===== src/rtl/store_buffer.sv =====
// store_buffer: word-store FIFO between the MEM stage and data_memory.
// Define STORE_BUF_FWD_EN to forward matching loads; otherwise matching loads stall until drained.
module store_buffer #(
   parameter int unsigned DEPTH = 4
) (
   input  logic                     clk,
   input  logic                     rst,
   input  logic                     st_valid,
   input  logic [31:0]              st_addr,
   input  logic [31:0]              st_data,
   input  logic                     ld_valid,
   input  logic [31:0]              ld_addr,
   output logic                     ld_hit,
   output logic [31:0]              ld_data,
   output logic                     stall,
   output logic                     mem_write,
   output logic [31:0]              mem_address,
   output logic [31:0]              mem_write_data,
   output logic [$clog2(DEPTH):0]   count
);

   localparam int unsigned PW = $clog2(DEPTH);
   localparam int unsigned CW = PW + 1;

   logic [31:0]   addr_q [DEPTH];
   logic [31:0]   data_q [DEPTH];
   logic [PW-1:0] head;
   logic [PW-1:0] tail;

   logic          match_any;
   logic          ld_conflict;
   logic          drain_en;
   logic          push;
`ifdef STORE_BUF_FWD_EN
   logic [31:0]   match_data;
`endif

   // Walk oldest to youngest so the last match seen is the youngest entry.
   always_comb begin
      logic [PW-1:0] idx;
      match_any = 1'b0;
`ifdef STORE_BUF_FWD_EN
      match_data = '0;
`endif
      for (int unsigned k = 0; k < DEPTH; k++) begin
         idx = head + PW'(k);
         if ((k < 32'(count)) && (addr_q[idx][31:2] == ld_addr[31:2])) begin
            match_any = 1'b1;
`ifdef STORE_BUF_FWD_EN
            match_data = data_q[idx];
`endif
         end
      end
   end

`ifdef STORE_BUF_FWD_EN
   assign ld_conflict = 1'b0;
   assign ld_hit      = ld_valid && match_any;
   assign ld_data     = ld_hit ? match_data : '0;
`else
   assign ld_conflict = ld_valid && match_any;
   assign ld_hit      = 1'b0;
   assign ld_data     = '0;
`endif

   assign stall          = (st_valid && (count == CW'(DEPTH))) || ld_conflict;
   assign drain_en       = (count != '0) && (!ld_valid || ld_conflict);
   assign push           = st_valid && !stall;

   assign mem_write      = drain_en;
   assign mem_address    = addr_q[head];
   assign mem_write_data = data_q[head];

   always_ff @(posedge clk) begin
      if (rst) begin
         head  <= '0;
         tail  <= '0;
         count <= '0;
      end else begin
         if (push) begin
            addr_q[tail] <= st_addr;
            data_q[tail] <= st_data;
            tail         <= tail + PW'(1);
         end
         if (drain_en) begin
            head <= head + PW'(1);
         end
         case ({push, drain_en})
            2'b10:   count <= count + CW'(1);
            2'b01:   count <= count - CW'(1);
            default: ;
         endcase
      end
   end

endmodule


===== config.mk =====
export PLATFORM = ihp-sg13g2
export DESIGN_NAME = store_buffer
export DESIGN_NICKNAME = d
export VERILOG_FILES = /design/src/rtl/store_buffer.sv
export SDC_FILE = /design/constraint.sdc
export NUM_CORES = 1
export LEC_CHECK = 0
export BUFFER_PORTS_ARGS = -buffer_cell sg13g2_buf_2
export CORE_MARGIN = 20
export CORE_UTILIZATION = 50
export CTS_CLUSTER_DIAMETER = 50
export DETAILED_ROUTE_END_ITERATION = 10
export GPL_TIMING_DRIVEN = 0
export PLACE_DENSITY = 0.7
export SLEW_MARGIN = 30
export SYNTH_ARGS = -nofsm -noshare
export SYNTH_HDL_FRONTEND = slang
export SYNTH_SLANG_ARGS = --single-unit
export TNS_END_PERCENT = 30

===== constraint.sdc =====
create_clock -name clk -period 4.5 [get_ports clk]
set_clock_uncertainty 0.05 [all_clocks]
set_input_delay 0.225 -clock clk [delete_from_list [all_inputs] [get_ports clk]]
set_output_delay 0.225 -clock clk [all_outputs]
set_load 0.02 [all_outputs]

==> results.md, run 1 <==
Status:
- The run finished with clean final reports.

STA:
- The number of slew-limit violations in the final report came to 0.
- The maximum achievable frequency is 233 MHz.
- In this run the tightest slew margin relative to its limit is 77.0%.
- The worst path in the final design needs a cycle of 4.29 ns, including I/O delays and setup.
- The final number of setup-violating endpoints is 0.
- The number of max-fanout violations in the final report is 0.
- The final hold violation count came to 0.
- Setup repair after global routing left no endpoint under its margin.
- At the pin with the least slew margin, the transition time is 0.576 ns.
- The worst hold-check slack is 0.0676 ns.
- Dividing the final minimum period by the clock period gives 95.4%.

Die:
- The design received a total of 0 well taps at floorplan.
- The vertical die dimension is 285 um.
- The count of standard-cell rows is 64.
- The total die area is 0.0811 mm^2.
- Pin placement for this block handled 202 I/O pins.
- In this run the standard cell core region covers 0.0591 mm^2.
- In this run the horizontal extent of the chip is 285 um.
- The effective utilization at floorplan is 50.7%.

Power:
- Registers are responsible for 46.8% of the overall power.
- In this run the power density over the cells is 258 mW/mm^2.
- The worst ir drop on vdd is 3250 uV.
- Combinational logic burns 23.0% of the power.
- The proportion of total power due to net switching is 23.2%.
- The leakage power figure is 1690 nW.
- The power dissipated by switching net loads is 2.20 mW.
- Cell internal power was estimated by the tool at 7.29 mW.
- Per report_power, the clock group accounts for 30.2% of the total.

Finish:
- The post-synthesis to final-layout area growth is 22.9%.
- The layout has 2857 filler cells.
- The area of combinational cells with multiple inputs is 0.0139 mm^2.
- Leaving out fill and tap cells, the most frequent cells in the layout are mux2_1 (353), dfrbpq_1 (265), tiehi (265), buf_1 (159), buf_2 (159).
- Registers take 0.0130 mm^2.
- The share of cells above drive strength 1 is 16.5%.
- The fraction of the core area covered by cells at the end of the flow is 62.3%.
- Leaving out fill and tap cells, the most frequent cell in the layout is mux2_1.
- The final layout contains 1924 nets.
- The number of antenna repair diodes is 0.

Yosys:
- The post-synthesis instance area is 0.0300 mm^2.
- Synthesis inferred 265 register bits.
- The portion of the post-synthesis area used by sequential elements is 43.3%.
- Counting every instance in the synthesized netlist gives 1264.
- The number of distinct library cell variants in the gate-level netlist after synthesis is 35.
- The flip-flop cell with the highest count after synthesis is dfrbpq_1.
- The total number of yosys warnings is 1.
- Averaged over all synthesized cells, the footprint is 23.7 um^2.

Setup path:
- The type of element capturing the critical path is a flop.
- The critical path launch point type is a flop.
- The worst setup path category is flop to flop.
- The arrival time at the worst endpoint is 4.44 ns.
- The data required time at the worst endpoint is 4.65 ns.
- The register-to-register path setup slack is 0.21 ns.
- Of all nets on the critical path, the largest fanout is 8.

Placement:
- The placed wire-length estimate is 57.8 mm.
- The routability congestion estimate is 0.577.
- Input and output buffers added on the ports amount to 137.

Clock tree:
- Hold repair after CTS inserted 0 buffers.
- CTS built an H-tree with a depth of 3.
- TritonCTS built the clock tree.
- The TritonCTS sink count is 265.
- The clock insertion delay at the later pin of the skew report is 0.32 ns.
- Clock-pin slew was measured on the worst setup and hold paths at 0.03 ns.
- The root cell of the clock tree is buf_8.
- In this run the deepest clock path goes through 3 buffers.
- The number of clock buffers added by TritonCTS is 54.

Detailed routing:
- The number of vias after detailed routing is 11500.
- The detail route stage leaves a number of antenna-violating nets equal to 0.
- The routed length per placed instance is 38.4 um.
- The final wirelength is 71.2 mm.
- Using the TritonRoute via totals, the vias-per-cell ratio works out to 6.22.
- The total Metal3 wirelength after detailed routing is 30.5 mm.
- The length of routed wiring on Metal2 is 36.4 mm.
- The remaining design rule violation count is 0.
- The wire length on Metal4 is 4.14 mm.
- The first detailed-routing pass took 5 iterations.
- After the first detailed-routing iteration, the DRC count stood at 721.

Global route:
- The number of global-route vias before repair is 12200.
- The first global-routing pass estimated 101 mm of wire.
- The global-route usage over all layers is 11.3%.
- Entering global routing, the biggest net connects 9 pins.
- The number of antenna violations at the first check in global routing is 0.
- The overall overflow remaining after global route is 0.

Flow run:
- Max-cap violations in this run came to 0.

Min path:
- The path class of the tightest hold or removal check is input pin to flop.
==> cells in the mapped netlist (9+ instances only) <==
cell type | n | area (um^2)
buf_16 | 34 | 1540
o21ai_1 | 21 | 191
nand3_1 | 12 | 109
mux4_1 | 97 | 3700
buf_8 | 16 | 377
nand2b_1 | 12 | 109
nand2_1 | 24 | 174
buf_2 | 9 | 81.6
inv_1 | 36 | 196
dfrbpq_1 | 265 | 13000
nand4_1 | 22 | 240
nor4_1 | 13 | 142
xor2_1 | 12 | 174
xnor2_1 | 90 | 1310
buf_1 | 103 | 748
nor2_1 | 35 | 254
a21oi_1 | 26 | 236
mux2_1 | 353 | 6400
a22oi_1 | 19 | 206
==> state kept, by name, summed over array words and instances, names as in the netlist, named ones only <==
signal,flops
addr_q,128
tail,2
data_q,128
count,3
head,2
==> per-stage QoR <==
stage	setup WS (ns)	setup TNS (ns)	instances	power (mW)	area, um^2
global placement	1.77	0	1697	6.53	33400
CTS	0.0192	0	1853	9.48	36800
finish	0.208	0	1853	9.50	36800
global route	0.0729	0	1853	9.79	36800
detailed placement	-0.939	-150.76	1768	6.62	33900
floorplan	2.30	0	1560	5.93	32100
==> power groups by stage <==
stage,Combinational (mW),Clock (mW),Sequential (mW)
after detailed placement,2.15,0,4.47
after CTS,2.17,2.87,4.44
after global placement,2.09,0,4.44
after floorplan,1.60,0,4.33
after global routing,2.33,2.97,4.49
final,2.19,2.87,4.44
==> per-layer routing <==
layer	GRT usage, %	share of wire, %	vias to the layer above
Metal2	28.2	51	5399
Metal5	0	0.17	-
Metal4	0.801	5.8	14
Metal1	-	-	5719
Metal3	17.5	43	394
==> kinds of logic after synthesis <==
logic type             Yosys count  share of synthesized area (%)
other                            2                         0.0484
buffers and inverters          207                           10.2
multiplexers                   450                           33.7
XOR/XNOR                       102                           4.94
AO/OA/AOI/OAI                   75                           2.53
AND/OR/NAND/NOR                163                           5.24
flip-flops                     265                           43.3
==> critical path: stages, from the launching register on <==
cell      delay [ns]
dfrbpq_1        0.21
buf_16          0.09
buf_2           0.23
buf_16          0.15
buf_2           0.19
buf_16          0.13
buf_2           0.24
buf_8           0.15
buf_2           0.19
mux4_1          0.29
xnor2_1         0.19
nand4_1         0.18
nor4_2          0.18
nor4_2          0.09
buf_8           0.09
buf_1           0.13
o21ai_1         0.13
buf_4           0.14
or4_2           0.11
buf_16          0.08
buf_2           0.26
buf_16          0.15
buf_1           0.27
mux2_1          0.23
==> path summary, 6_finish.rpt <==
check / start / to / cells past startpoint
max: head[0] / addr_q[1][12] / 23
min: st_addr[18] / addr_q[3][18] / 2
max reg2reg: head[0] / addr_q[1][12] / 23
min reg2reg: data_q[2][25] / data_q[2][25] / 1
==> repair_timing <==
action | 4_1_cts | 5_1_grt
gates resized for setup | 11 | 6
setup buffers | 0 | 0
endpoints found under the setup margin | 246 | 161
endpoints found under the hold margin | 0 | 0
==> final cells by class <==
class	count	share of cell area [%]
clock buffer	68	7.60
tie	298	5.87
inverter	37	0.552
buffer	170	7.78
clock inverter	17	0.340
multi-input combinational	790	37.8
timing repair buffer	208	4.87
sequential	265	35.2
(Power assumes the default switching activity.)
==> run 2: changes to the inputs <==
--- a/config.mk
+++ b/config.mk
@@ -9,4 +9,5 @@
 export CORE_MARGIN = 20
 export CORE_UTILIZATION = 50
+export CTS_BUF_LIST = sg13g2_buf_16
 export CTS_CLUSTER_DIAMETER = 50
 export DETAILED_ROUTE_END_ITERATION = 10
--- a/constraint.sdc
+++ b/constraint.sdc
@@ -3,3 +3,3 @@
 set_input_delay 0.225 -clock clk [delete_from_list [all_inputs] [get_ports clk]]
 set_output_delay 0.225 -clock clk [all_outputs]
-set_load 0.02 [all_outputs]
+set_load 0.05 [all_outputs]
==> results.md, run 2 (synthesis results as in run 1) <==
Status:
- The flow ran to the end, and the final reports show no timing, DRC or antenna violations.

Flow run:
- The number of max-cap violations is 0.

Placement:
- The routability congestion estimate is 0.577.
- The number of cells in the design after placement is 1768.
- The placement-stage cell area is 0.0339 mm^2.
- Summed over all nets, the half-perimeter wirelength after detailed placement is 57.8 mm.
- During placement, the flow inserted port buffers numbering 137.

Die:
- The total die area is 0.0811 mm^2.
- Measured along the x axis, the die boundary spans 285 um.
- Across the placement rows, the number of tap cells is 0.
- From bottom edge to top edge, the die measures 285 um.
- The floorplan step defined a core boundary enclosing 0.0591 mm^2.
- The number of placed I/O pins is 202.
- For this configuration, the core starts out at a cell density of 50.7%.
- The count of standard-cell rows is 64.

Global route:
- The largest net degree at the start of global routing is 9.
- Across every metal layer, demand over resource in global routing totals 11.3%.
- The number of antenna violations at the first check in global routing came to 0.
- The total overflow left after global routing is 0.
- The number of global-route vias before repair is 12200.
- The first global-routing pass estimated 100 mm of wire.

Setup path:
- The arrival time at the worst endpoint is 4.38 ns.
- The data required time at the worst endpoint is 4.60 ns.
- In this run the worst path has a maximum fanout of 8.
- The type of element capturing the critical path is a flop.
- STA classifies the critical path startpoint as a flop.
- The register-to-register path setup slack is 0.22 ns.
- The worst setup path is of the flop to flop kind.

Clock tree:
- The TritonCTS sink count is 265.
- The clock reaches the later pin of the worst-skew pair after 0.28 ns.
- The deepest clock path buffer count is 3.
- After clock tree synthesis, the clock-pin slew on the worst setup and hold paths is 0.02 ns.
- The number of hold buffers added after CTS is 0.
- Clock tree synthesis selected as its root buffer the cell buf_16.
- The TritonCTS clock tree is built.
- The number of buffers created by CTS is 54.
- The count of buffers added by post-CTS timing repair for setup is 0.
- The count of H-tree levels built during CTS is 3.

Power:
- The worst ir drop on vdd is 3450 uV.
- The leakage power figure is 1690 nW.
- The design draws 9.83 mW.
- The power per standard cell area is 266 mW/mm^2.

Detailed routing:
- In this run, the number of DRC markers left after iteration 0 of detailed routing was 784.
- The number of antenna-violating nets in the routed design is 0.
- The number of optimization iterations in the first detailed-route pass is 4.
- After detailed routing, the average wire length per cell comes to 38.2 um.
- The routed design has 70.7 mm of wire.
- Using the TritonRoute via totals, the vias-per-cell ratio works out to 6.15.
- In the routed design, unresolved DRC markers number 0.
- Detailed routing inserted a total of 11400 vias.

STA:
- Setup repair after global routing left no endpoint under its margin.
- The final number of setup-violating endpoints is 0.
- The number of max-fanout violations in the final report is 0.
- The final hold violation count came to 0.
- The number of slew-limit violations in the final report came to 0.
- Timing would allow up to 233 MHz.
- The shortest clock period the worst path allows after layout is 4.28 ns.
- The worst slew margin relative to its limit is 77.2%.
- Of the available clock period, the critical path in the final layout requires 95.2%.
- The transition time of the tightest slew-check pin is 0.571 ns.

Finish:
- The repair_antennas step left the layout with diodes totalling 0.
- The library cells used most frequently in the layout, excluding fill and tap cells, are mux2_1 (353), dfrbpq_1 (265), tiehi (265), buf_2 (161), buf_1 (158).
- Cells with a size suffix above 1 make up 16.6% of the layout.
- The final standard cell count with taps included and fillers excluded is 1853.
- The largest registers in the layout are addr_q (128), data_q (128), count (3).
- The post-synthesis to final-layout area growth is 23.4%.
- The number of nets at the end of the flow is 1924.
- The library cell used most frequently in the layout, excluding fill and tap cells, is mux2_1.
- The final cell area excluding filler cells is 0.0370 mm^2.

Min path:
- In this run the worst hold path is classified as input pin to flop.
[run 2: cell types whose count changed in the layout (fill, tap and decap cells not counted), sizes merged]
cell / delta
buf: -4
inv: +4
[run 2: what timing repair did]
action                                  4_1_cts  5_1_grt
hold endpoints to repair                      0        0
gates cloned                                  0        0
gates resized for setup                      12        5
endpoints found under the setup margin      246      142
[run 2: where the power goes]
part | internal (mW) | switching, mW
Combinational | 1.18 | 1.22
Clock | 2.09 | 0.891
Sequential | 4.13 | 0.315
Total | 7.40 | 2.43
[run 2: path summary, 6_finish.rpt]
kind                  from            end  depth (start not counted)
max                head[0]  addr_q[1][12]                         23
min            st_addr[22]  addr_q[0][22]                          2
max reg2reg        head[0]  addr_q[1][12]                         23
min reg2reg  data_q[1][26]  data_q[1][26]                          1
[run 2: worst max-delay path, cell delays in order, from the launching register on]
cell	delay [ns]
dfrbpq_1	0.21
buf_16	0.09
buf_2	0.24
buf_16	0.15
buf_2	0.19
buf_16	0.13
buf_2	0.24
buf_8	0.15
buf_2	0.18
mux4_1	0.29
xnor2_1	0.18
nand4_1	0.18
nor4_2	0.19
nor4_2	0.10
buf_8	0.09
buf_1	0.13
o21ai_1	0.13
buf_4	0.14
or4_2	0.11
buf_16	0.08
buf_2	0.25
buf_16	0.15
buf_1	0.27
mux2_1	0.23
[run 2: stage by stage]
step                hold slack, ns  TNS, ns  setup slack (ns)  util [%]
floorplan                    0.249        0              2.25         -
global placement             0.258        0              1.77      56.5
detailed placement           0.259  -150.76            -0.939      57.3
CTS                         0.0639        0            0.0261      62.6
global route                0.0458        0           0.00789      62.6
finish                       0.114        0             0.217      62.6
[run 2: cell type report]
class,count,area (um^2)
fill,2838,22100
multi-input combinational,790,13900
sequential,265,13000
clock buffer,64,2900
buffer,170,2860
tie,298,2160
timing repair buffer,208,1790
inverter,37,203
clock inverter,21,169
[run 2: metal layers]
metal / track usage, % / routed length [um] / vias up
Metal4: 0.726 / 4040 / 11
Metal5: 0 / 36 / -
Metal3: 17.5 / 30400 / 367
Metal1: - / - / 5715
Metal2: 28.1 / 36300 / 5299
